**src/rtl/mcb_sched_pkg.sv**
```systemverilog
// Shared types and constants for the MCB port-0 frame scheduler.
//   state_t   : scheduler FSM states
//   grant_t   : which requester owns the port for the current burst
//   CMD_WRITE / CMD_READ : MCB p0_cmd_instr encodings
package mcb_sched_pkg;

  typedef enum logic [2:0] {
    IDLE     = 3'd0,
    WR_FILL  = 3'd1,
    WR_CMD   = 3'd2,
    RD_CMD   = 3'd3,
    RD_DRAIN = 3'd4
  } state_t;

  typedef enum logic {
    GRANT_WRITE = 1'b0,
    GRANT_READ  = 1'b1
  } grant_t;

  localparam logic [2:0] CMD_WRITE = 3'b000;
  localparam logic [2:0] CMD_READ  = 3'b001;

endpackage

```
**src/rtl/mcb_frame_sched.sv**
```systemverilog
// MCB port-0 scheduler for the frame-buffer path. Shares one MCB port between
// the capture path (input FIFO -> DDR2 writes) and the host readout path
// (DDR2 reads -> output FIFO) using fixed-length bursts, round-robin between
// the two sides, with reads never overtaking written data.
//
// Ports:
//   clk, reset          : MCB user clock, synchronous active-high reset
//   calib_done          : no new grants while low
//   frame_start         : pulse, rearms pointers (latched until IDLE)
//   ib_count/ib_data/ib_re            : input FIFO (FWFT) side
//   ob_count/ob_we/ob_data            : output FIFO side
//   p0_cmd_*            : MCB command channel
//   p0_wr_*             : MCB write-data channel
//   p0_rd_*             : MCB read-data channel
//   frame_written       : pulse after the last write burst of a frame is accepted
//   frame_read          : pulse after the last word of a frame reaches the output FIFO
//   busy                : FSM not in IDLE
//
// Build option: define PINGPONG_EN for two alternating frame buffers
// (BASE_ADDR and BASE_ADDR+BANK_STRIDE) with per-bank full flags.
module mcb_frame_sched
  import mcb_sched_pkg::*;
#(
  parameter int          BURST_LEN   = 32,
  parameter int          FRAME_WORDS = 1310720,
  parameter logic [29:0] BASE_ADDR   = 30'h0,
  parameter logic [29:0] BANK_STRIDE = 30'h0080_0000,
  parameter int          OB_DEPTH    = 1024
) (
  input  logic        clk,
  input  logic        reset,
  input  logic        calib_done,
  input  logic        frame_start,
  input  logic [23:0] ib_count,
  input  logic [31:0] ib_data,
  output logic        ib_re,
  input  logic [10:0] ob_count,
  output logic        ob_we,
  output logic [31:0] ob_data,
  output logic        p0_cmd_en,
  output logic [2:0]  p0_cmd_instr,
  output logic [5:0]  p0_cmd_bl,
  output logic [29:0] p0_cmd_byte_addr,
  input  logic        p0_cmd_full,
  output logic        p0_wr_en,
  output logic [31:0] p0_wr_data,
  output logic [3:0]  p0_wr_mask,
  input  logic        p0_wr_full,
  output logic        p0_rd_en,
  input  logic [31:0] p0_rd_data,
  input  logic        p0_rd_empty,
  output logic        frame_written,
  output logic        frame_read,
  output logic        busy
);

  // Pointers count 32-bit words; 25 bits covers any frame a 24-bit FIFO
  // count can describe.
  localparam int PTR_W = 25;
  localparam int CNT_W = 7;
  localparam logic [PTR_W-1:0] FRAME_PTR = PTR_W'(FRAME_WORDS);
  localparam logic [PTR_W-1:0] BURST_PTR = PTR_W'(BURST_LEN);
  localparam logic [CNT_W-1:0] LAST_BEAT = CNT_W'(BURST_LEN - 1);

  function automatic logic [29:0] burst_addr(input logic bank,
                                             input logic [PTR_W-1:0] ptr);
    return BASE_ADDR + (bank ? BANK_STRIDE : 30'h0) + 30'({ptr, 2'b00});
  endfunction

  state_t           state;
  grant_t           last_grant;
  logic [PTR_W-1:0] wr_ptr;
  logic [PTR_W-1:0] rd_ptr;
  logic [CNT_W-1:0] xfer_cnt;
  logic             fs_pend;
  logic             cmd_en_q;
  logic [2:0]       cmd_instr_q;
  logic [29:0]      cmd_addr_q;
  logic             frame_written_q;
  logic             frame_read_q;

  logic [PTR_W-1:0] trail;
  logic             ob_room;
  logic             rd_data_ok;
  logic             wr_elig;
  logic             rd_elig;
  logic             wr_last;
  logic             rd_last;
  logic [29:0]      wr_addr;
  logic [29:0]      rd_addr;

  assign trail   = wr_ptr - rd_ptr;
  // Unsigned form of (OB_DEPTH - ob_count) >= BURST_LEN that cannot wrap.
  assign ob_room = ({21'd0, ob_count} + 32'(BURST_LEN)) <= 32'(OB_DEPTH);
  assign wr_last = (wr_ptr + BURST_PTR) == FRAME_PTR;
  assign rd_last = (rd_ptr + BURST_PTR) == FRAME_PTR;

`ifdef PINGPONG_EN
  logic       wr_bank;
  logic       rd_bank;
  logic [1:0] bank_full;
  logic       bank_adv;

  // A full bank is readable regardless of where the writer is; otherwise the
  // reader may only trail the writer inside the same bank.
  assign rd_data_ok = bank_full[rd_bank] |
                      ((rd_bank == wr_bank) & (trail >= BURST_PTR));
  // Writer parked at the end of a full bank moves on once the other bank
  // has been drained by the reader.
  assign bank_adv   = (wr_ptr == FRAME_PTR) & bank_full[wr_bank] & ~bank_full[~wr_bank];
  assign wr_addr    = burst_addr(wr_bank, wr_ptr);
  assign rd_addr    = burst_addr(rd_bank, rd_ptr);
`else
  assign rd_data_ok = trail >= BURST_PTR;
  assign wr_addr    = burst_addr(1'b0, wr_ptr);
  assign rd_addr    = burst_addr(1'b0, rd_ptr);
`endif

  assign wr_elig = calib_done & (wr_ptr < FRAME_PTR) & (ib_count >= 24'(BURST_LEN));
  assign rd_elig = calib_done & (rd_ptr < FRAME_PTR) & rd_data_ok & ob_room;

  always_ff @(posedge clk) begin
    if (reset) begin
      state           <= IDLE;
      last_grant      <= GRANT_READ;
      wr_ptr          <= '0;
      rd_ptr          <= '0;
      xfer_cnt        <= '0;
      fs_pend         <= 1'b0;
      cmd_en_q        <= 1'b0;
      cmd_instr_q     <= CMD_WRITE;
      cmd_addr_q      <= '0;
      frame_written_q <= 1'b0;
      frame_read_q    <= 1'b0;
`ifdef PINGPONG_EN
      wr_bank         <= 1'b0;
      rd_bank         <= 1'b0;
      bank_full       <= 2'b00;
`endif
    end else begin
      frame_written_q <= 1'b0;
      frame_read_q    <= 1'b0;
      if (frame_start) fs_pend <= 1'b1;

      case (state)
        IDLE: begin
          if (fs_pend) begin
            // Rearm costs one IDLE cycle; a pulse arriving now is absorbed.
            fs_pend <= 1'b0;
            wr_ptr  <= '0;
            rd_ptr  <= '0;
`ifdef PINGPONG_EN
            wr_bank   <= 1'b0;
            rd_bank   <= 1'b0;
            bank_full <= 2'b00;
          end else if (bank_adv) begin
            wr_bank <= ~wr_bank;
            wr_ptr  <= '0;
`endif
          end else if (wr_elig && (!rd_elig || last_grant == GRANT_READ)) begin
            state      <= WR_FILL;
            last_grant <= GRANT_WRITE;
            xfer_cnt   <= '0;
          end else if (rd_elig) begin
            state       <= RD_CMD;
            last_grant  <= GRANT_READ;
            cmd_en_q    <= 1'b1;
            cmd_instr_q <= CMD_READ;
            cmd_addr_q  <= rd_addr;
          end
        end

        WR_FILL: begin
          if (!p0_wr_full) begin
            if (xfer_cnt == LAST_BEAT) begin
              xfer_cnt    <= '0;
              state       <= WR_CMD;
              cmd_en_q    <= 1'b1;
              cmd_instr_q <= CMD_WRITE;
              cmd_addr_q  <= wr_addr;
            end else begin
              xfer_cnt <= xfer_cnt + 1'b1;
            end
          end
        end

        WR_CMD: begin
          if (!p0_cmd_full) begin
            cmd_en_q <= 1'b0;
            state    <= IDLE;
            wr_ptr   <= wr_ptr + BURST_PTR;
            if (wr_last) begin
              frame_written_q <= 1'b1;
`ifdef PINGPONG_EN
              bank_full[wr_bank] <= 1'b1;
              if (!bank_full[~wr_bank]) begin
                wr_bank <= ~wr_bank;
                wr_ptr  <= '0;
              end
`endif
            end
          end
        end

        RD_CMD: begin
          if (!p0_cmd_full) begin
            cmd_en_q <= 1'b0;
            state    <= RD_DRAIN;
            xfer_cnt <= '0;
          end
        end

        RD_DRAIN: begin
          // Output FIFO space was reserved at grant time.
          if (!p0_rd_empty) begin
            if (xfer_cnt == LAST_BEAT) begin
              xfer_cnt <= '0;
              state    <= IDLE;
              rd_ptr   <= rd_ptr + BURST_PTR;
              if (rd_last) begin
                frame_read_q <= 1'b1;
`ifdef PINGPONG_EN
                bank_full[rd_bank] <= 1'b0;
                rd_bank            <= ~rd_bank;
                rd_ptr             <= '0;
`endif
              end
            end else begin
              xfer_cnt <= xfer_cnt + 1'b1;
            end
          end
        end

        default: state <= IDLE;
      endcase
    end
  end

  assign ib_re            = (state == WR_FILL) & ~p0_wr_full;
  assign p0_wr_en         = ib_re;
  assign p0_wr_data       = ib_data;
  assign p0_wr_mask       = 4'b0000;
  assign p0_rd_en         = (state == RD_DRAIN) & ~p0_rd_empty;
  assign ob_we            = p0_rd_en;
  assign ob_data          = p0_rd_data;
  assign p0_cmd_en        = cmd_en_q;
  assign p0_cmd_instr     = cmd_instr_q;
  assign p0_cmd_bl        = 6'(BURST_LEN - 1);
  assign p0_cmd_byte_addr = cmd_addr_q;
  assign frame_written    = frame_written_q;
  assign frame_read       = frame_read_q;
  assign busy             = (state != IDLE);

endmodule

```
**config.mk**
```make
export PLATFORM = asap7
export DESIGN_NAME = mcb_frame_sched
export DESIGN_NICKNAME = d
export VERILOG_FILES = /design/src/rtl/mcb_sched_pkg.sv /design/src/rtl/mcb_frame_sched.sv
export SDC_FILE = /design/constraint.sdc
export NUM_CORES = 1
export LEC_CHECK = 0
export BUFFER_PORTS_ARGS = -buffer_cell BUFx2_ASAP7_75t_R
export CAP_MARGIN = 25
export CORE_ASPECT_RATIO = 1.1
export CORE_MARGIN = 1.5
export CORE_UTILIZATION = 30
export CORNER = WC
export CTS_CLUSTER_SIZE = 40
export DETAILED_ROUTE_END_ITERATION = 10
export GPL_TIMING_DRIVEN = 0
export PLACE_DENSITY = 0.54
export SLEW_MARGIN = 20
export SYNTH_ARGS = -nofsm -noshare
export SYNTH_HDL_FRONTEND = slang
export SYNTH_SLANG_ARGS = --single-unit
```
**constraint.sdc**
```tcl
# times in ps, capacitances in fF
create_clock -name clk -period 2180 [get_ports clk]
set_input_delay 654 -clock clk [delete_from_list [all_inputs] [get_ports clk]]
set_output_delay 654 -clock clk [all_outputs]
set_load 2 [all_outputs]
```
==> reports/summary.json, run 1 <==
{
  "asyncSetResetFlopFracSynth": {"value": 0},
  "quantity_of_i_o_buffers_inserted_on_ports": {"value": 128},
  "leakage": {"value": 1630, "unit": "nW"},
  "dpl.cell_count": {"value": 1169},
  "postSynthRegisterBits": {"value": 76},
  "type_of_the_tightest_min_delay_check": {"value": "reg2reg"},
  "cts_root_buf": {"value": "BUFx4"},
  "time_the_final_worst_path_needs_with_i_o_delays_and_setup": {"value": 1453, "unit": "ps"},
  "clock.fmax": {"value": 0.688, "unit": "GHz"},
  "yosys-top-cells-count": {"value": "BUFx2 (161), INVx1 (87), DFFHQNx1 (76), OR3x1 (70), NAND2x1 (69)"},
  "final_cells": {"value": 1184},
  "grt_max_degree": {"value": 12},
  "grtUsageTotal": {"value": 0.0711},
  "cp.required": {"value": 1526, "unit": "ps"},
  "dieHeight": {"value": 21.8, "unit": "µm"},
  "cts.clk_slew.worst_paths": {"value": 36, "unit": "ps"},
  "num-nets-final": {"value": 1148},
  "area_growth_syn_to_layout": {"value": 16.7, "unit": "%"},
  "globalRouteOverflowTotal": {"value": 0},
  "sequential_cell_area": {"value": 22.2, "unit": "µm²"},
  "crit_fanout": {"value": 4},
  "status": {"value": "finished clean"},
  "timing_max_transition_violations_final": {"value": 0},
  "worst-r2r-setup-slack": {"value": 1300, "unit": "ps"},
  "ys_types": {"value": 37},
  "grt_first_pass_wirelength": {"value": 4030, "unit": "µm"},
  "row_count": {"value": 69},
  "antenna_cells": {"value": 0},
  "vias_in_the_first_global_route": {"value": 7525},
  "drt_iter0_drc": {"value": 125},
  "worst_slew_margin_rel": {"value": 0.588},
  "wirelength": {"value": 2640, "unit": "µm"},
  "criticalPathCategory": {"value": "in2out"},
  "setup_viol_count_final": {"value": 0},
  "top_count_cell_post_synth": {"value": "BUFx2"},
  "total_routed_wire_length_on_the_m2_layer": {"value": 1040, "unit": "µm"},
  "fillCellCount": {"value": 1657},
  "clock_latency": {"value": 96, "unit": "ps"},
  "ant_nets_after_route": {"value": 0},
  "synth.cell_area": {"value": 95.9, "unit": "µm²"},
  "avgRoutedWirePerCell": {"value": 2.23, "unit": "µm"},
  "tritoncts": {"value": "built"},
  "ys_flop_type": {"value": "DFFHQNx1"},
  "yosysSeqAreaShare": {"value": 0.231},
  "multi_input_gate_area_in_the_final_layout": {"value": 57.5, "unit": "µm²"},
  "post-synth-top-area-fraction": {"value": 0.231},
  "worst-slew-pin-transition": {"value": 132, "unit": "ps"},
  "timing.critical_path.arrival": {"value": 799, "unit": "ps"},
  "floorplan.core_area": {"value": 317, "unit": "µm²"},
  "cts.path.max_buffers": {"value": 2},
  "htree_num_levels": {"value": 3},
  "worstSetupEndpointType": {"value": "output pin"},
  "power-per-cell-area": {"value": 1230, "unit": "nW/µm²"},
  "vdd.ir_drop.worst": {"value": 365, "unit": "µV"},
  "fin_tns_setup": {"value": 0, "unit": "ps"},
  "netlist_instances": {"value": 883},
  "final_area": {"value": 112, "unit": "µm²"},
  "skew": {"value": 6.49, "unit": "ps"},
  "m4RoutedLength": {"value": 259, "unit": "µm"},
  "vias_per_cell": {"value": 6.86},
  "timing.max_cap.violations": {"value": 0},
  "m3_wirelength": {"value": 1240, "unit": "µm"},
  "synth_top_cell_by_area": {"value": "DFFHQNx1"},
  "post-route-period-util": {"value": 0.666},
  "count_of_warnings_emitted_by_yosys": {"value": 1},
  "number_of_vias_after_detailed_routing": {"value": 8128},
  "cts.sink_count": {"value": 76},
  "num_io_pins": {"value": 221},
  "globalplace.congestion": {"value": 0.608},
  "placed_cell_area": {"value": 110, "unit": "µm²"},
  "initial_core_util": {"value": 0.303},
  "synth_top_cells_by_area": {"value": "DFFHQNx1 (23%), BUFx2 (12%), OR3x1 (6.4%), NAND2x1 (6.3%), AO21x1 (5.6%)"},
  "dieArea": {"value": 436, "unit": "µm²"},
  "place.detailed.hpwl": {"value": 2160, "unit": "µm"},
  "cts_repair_resize_count": {"value": 0},
  "syn-mean-instance-area": {"value": 0.109, "unit": "µm²"},
  "postCtsSetupRepairBufs": {"value": 0},
  "die_w": {"value": 20.0, "unit": "µm"},
  "detailedRoute.firstPassIterationCount": {"value": 4},
  "grt_setup_unrepaired": {"value": "no"},
  "post_route_cells_drive_above_1_share": {"value": 0.467},
  "cts_buffers": {"value": 9},
  "worstSetupStartpointType": {"value": "input pin"},
  "drc": {"value": 0},
  "final-hold-violation-count": {"value": 0},
  "cts_hold_buffers": {"value": 0}
}
## where the power goes
group	leakage (nW)	internal, mW	total (mW)	switching (mW)
clock	30.4	0.0113	0.0224	0.0111
combinational	1410	0.0336	0.0736	0.0386
sequential	194	0.0391	0.0418	0.00258
total	1630	0.0840	0.138	0.0522
## stage by stage
step                      worst slack (ps)   util  total power, mW  hold WS, ps
after detailed placement               727  0.348            0.117          109
after global routing                   721  0.353            0.144          115
after floorplan                        788      -            0.102          104
after CTS                              727  0.353            0.139          111
after global placement                 728  0.348            0.117          110
final                                  727  0.353            0.138          109
## layout make-up
class / instances / area share
Timing Repair Buffer: 128 / 0.0834
Buffer: 166 / 0.109
Tap cell: 138 / 0.0360
Tie cell: 22 / 0.00860
Sequential cell: 76 / 0.198
Inverter: 89 / 0.0351
Multi-Input combinational cell: 550 / 0.514
Clock buffer: 15 / 0.0156
## worst paths after layout
| kind | from | end | depth (start not counted) |
|---|---|---|---|
| setup / recovery | p0_rd_empty | p0_rd_en | 5 |
| hold / removal | p0_cmd_en | p0_cmd_en | 2 |
| setup reg to reg | wr_ptr[9] | p0_cmd_byte_addr[13] | 13 |
| hold reg to reg | p0_cmd_en | p0_cmd_en | 2 |
## layout by cell type, fill, tap and decap left out, types with 5 or more instances in the layout
cell and n:
AO21x1 61, NOR2x1 22, AO22x1 6, XOR2x2 8, BUFx3 5, AO32x1 11
NAND2x1 69, DFFHQNx1 76, BUFx2 292, OR4x1 25, AOI211x1 5, TIELOx1 17
AND5x1 6, INVx1 87, AND4x1 6, AND2x2 38, OA211x2 41, OA21x2 40
TIEHIx1 5, AOI21x1 34, XNOR2x2 23, BUFx4 9, AND3x1 21, OR5x1 9
OR3x1 70, OAI21x1 18, OR2x2 14, MAJx2 5
## kinds of logic after synthesis
group | after synthesis | synth area share
DFF | 76 | 0.231
other | 2 | 0.000912
AOI/OAI and AO/OA | 233 | 0.275
buffers and inverters | 255 | 0.168
and+or+nand+nor | 281 | 0.266
xor gates and xnor gates | 31 | 0.0518
adders and majority gates | 5 | 0.00684
## routing by layer
| metal | part of all wire | GRT usage |
|---|---|---|
| M2 | 0.39 | 0.158 |
| M3 | 0.47 | 0.140 |
| M4 | 0.098 | 0.0251 |
| M5 | 0.038 | 0.0231 |
| M6 | 0 | 0 |
| M7 | 0 | 0 |
## state kept, by name, summed over array words and instances, names as in the netlist
register          flops
frame_written         1
p0_cmd_instr          1
rd_ptr               20
xfer_cnt              7
state                 3
frame_read            1
fs_pend               1
p0_cmd_en             1
last_grant            1
wr_ptr               20
p0_cmd_byte_addr     20
## critical path, stage by stage
cell	delay (ps)
BUFx2	28
INVx1	18
AND2x2	38
BUFx2	30
BUFx2	29
Note: power is estimated with default switching activity, not from simulation.
==> inputs of run 2 (changes only) <==
Settings changed: PLACE_DENSITY 0.54 to 0.56.
Clock period 2180 ps to 1200 ps, I/O delays scaled along.
==> reports/summary.json, run 2 (synthesis results as in run 1) <==
{
  "min-delay-start": {"value": "p0_cmd_en"},
  "leakage": {"value": 1620, "unit": "nW"},
  "fillCellCount": {"value": 1594},
  "most-common-layout-cells": {"value": "BUFx2 (293), INVx1 (87), DFFHQNx1 (76)"},
  "layout_commonest_cell": {"value": "BUFx2"},
  "row_count": {"value": 69},
  "vdd.ir_drop.worst": {"value": 823, "unit": "µV"},
  "area_growth_syn_to_layout": {"value": 16.4, "unit": "%"},
  "worst_slew_margin_rel": {"value": 0.560},
  "final_cells": {"value": 1185},
  "ant_nets_after_route": {"value": 0},
  "dieArea": {"value": 436, "unit": "µm²"},
  "setup_viol_count_final": {"value": 0},
  "worstSetupEndpointType": {"value": "flop"},
  "worst-slew-pin-transition": {"value": 141, "unit": "ps"},
  "vias_per_cell": {"value": 6.85},
  "timing.max_cap.violations": {"value": 0},
  "globalplace.congestion": {"value": 0.630},
  "worst_setup_path_startpoint": {"value": "ib_count[5]"},
  "crit_slowest_cell": {"value": "OR5x1"},
  "fin_total_pwr": {"value": 0.244, "unit": "mW"},
  "drc": {"value": 0},
  "grt_max_degree": {"value": 12},
  "cp_slowest_stage_delay": {"value": 78, "unit": "ps"},
  "detailedRoute.firstPassIterationCount": {"value": 4},
  "crit_family": {"value": "simple AND/OR/NAND/NOR gates"},
  "power-per-cell-area": {"value": 2180, "unit": "nW/µm²"},
  "cp.required": {"value": 1274, "unit": "ps"},
  "avgRoutedWirePerCell": {"value": 2.20, "unit": "µm"},
  "type_of_the_tightest_min_delay_check": {"value": "reg2reg"},
  "dpl.cell_count": {"value": 1169},
  "time_the_final_worst_path_needs_with_i_o_delays_and_setup": {"value": 915, "unit": "ps"},
  "critPathBufInv": {"value": 4},
  "status": {"value": "finished clean"},
  "antenna_cells": {"value": 0},
  "tritoncts": {"value": "built"},
  "placed_cell_area": {"value": 110, "unit": "µm²"},
  "htree_num_levels": {"value": 3},
  "final_area": {"value": 112, "unit": "µm²"},
  "cts_buffers": {"value": 9},
  "grt_setup_unrepaired": {"value": "no"},
  "cts.path.max_buffers": {"value": 2},
  "crit_path_cell_trace": {"value": "BUFx2 > OR4x1 > OR5x1 > OR5x1 > AND5x1 > INVx1 > OA21x2 > AND5x1 > AOI22x1 > BUFx3 > NAND2x1 > OA211x2 > BUFx2"},
  "fin_tns_setup": {"value": 0, "unit": "ps"},
  "cts.clk_slew.worst_paths": {"value": 38, "unit": "ps"},
  "num_io_pins": {"value": 221},
  "worstSetupStartpointType": {"value": "input pin"},
  "crit_fanout": {"value": 10},
  "cts_repair_resize_count": {"value": 0},
  "cts_hold_buffers": {"value": 0},
  "grt_first_pass_wirelength": {"value": 3910, "unit": "µm"},
  "num-nets-final": {"value": 1148},
  "drt_iter0_drc": {"value": 193},
  "timing.critical_path.arrival": {"value": 989, "unit": "ps"},
  "wirelength": {"value": 2600, "unit": "µm"},
  "fin_util": {"value": 0.352},
  "clock.fmax": {"value": 1.09, "unit": "GHz"},
  "grtUsageTotal": {"value": 0.0694},
  "post-route-period-util": {"value": 0.762},
  "dieHeight": {"value": 21.8, "unit": "µm"},
  "cts_root_buf": {"value": "BUFx4"},
  "skew": {"value": 7.74, "unit": "ps"},
  "quantity_of_i_o_buffers_inserted_on_ports": {"value": 128},
  "criticalPathCategory": {"value": "in2reg"},
  "place.detailed.hpwl": {"value": 2130, "unit": "µm"},
  "reg2reg_from": {"value": "wr_ptr[9]"},
  "number_of_vias_after_detailed_routing": {"value": 8114},
  "initial_core_util": {"value": 0.303},
  "post_route_cells_drive_above_1_share": {"value": 0.467},
  "globalRouteOverflowTotal": {"value": 0},
  "floorplan.core_area": {"value": 317, "unit": "µm²"},
  "postCtsSetupRepairBufs": {"value": 0},
  "die_w": {"value": 20.0, "unit": "µm"},
  "clock_latency": {"value": 96, "unit": "ps"},
  "cts.sink_count": {"value": 76},
  "timing_max_transition_violations_final": {"value": 0},
  "final-hold-violation-count": {"value": 0},
  "vias_in_the_first_global_route": {"value": 7341}
}
## run 2: cell types whose count changed in the layout (fill, tap and decap cells not counted), sizes merged
cell	before	now
INV	89	90
## run 2: worst paths after layout
kind	to	slack, ps	cells past startpoint
max	p0_cmd_byte_addr[12]	285	13
min	p0_cmd_en	107	2
max reg2reg	p0_cmd_byte_addr[12]	315	13
min reg2reg	p0_cmd_en	107	2
## run 2: cell type report
cell class | instances | area, µm² | area share
Multi-Input combinational cell | 550 | 57.5 | 0.515
Sequential cell | 76 | 22.2 | 0.199
Buffer | 166 | 12.2 | 0.109
Timing Repair Buffer | 128 | 9.33 | 0.0836
Tap cell | 138 | 4.02 | 0.0360
Inverter | 89 | 3.92 | 0.0351
Clock buffer | 15 | 1.44 | 0.0129
Tie cell | 22 | 0.962 | 0.00862
Clock inverter | 1 | 0.0729 | 0.000653
## run 2: where the power goes
part	total [mW]	switching, mW	internal (mW)
logic	0.132	0.0698	0.0611
clock network	0.0358	0.0201	0.0157
registers	0.0758	0.00460	0.0710
## run 2: stage by stage
step | worst slack (ps) | hold slack [ps]
after floorplan | 262 | 104
after global placement | 175 | 109
after detailed placement | 175 | 109
after CTS | 281 | 108
after global routing | 264 | 115
final | 285 | 107
## run 2: metal layers
layer	global-route usage	wire length, µm
M6	0	0
M2	0.157	1040
M3	0.136	1220
M4	0.0222	236
M5	0.0221	106
M7	0	0
## run 2: tightest hold or removal path, delay by kind of cell, from the launching register on
kind	cells	cell delay, ps
flip-flops	1	80
AO/OA/AOI/OAI	2	51
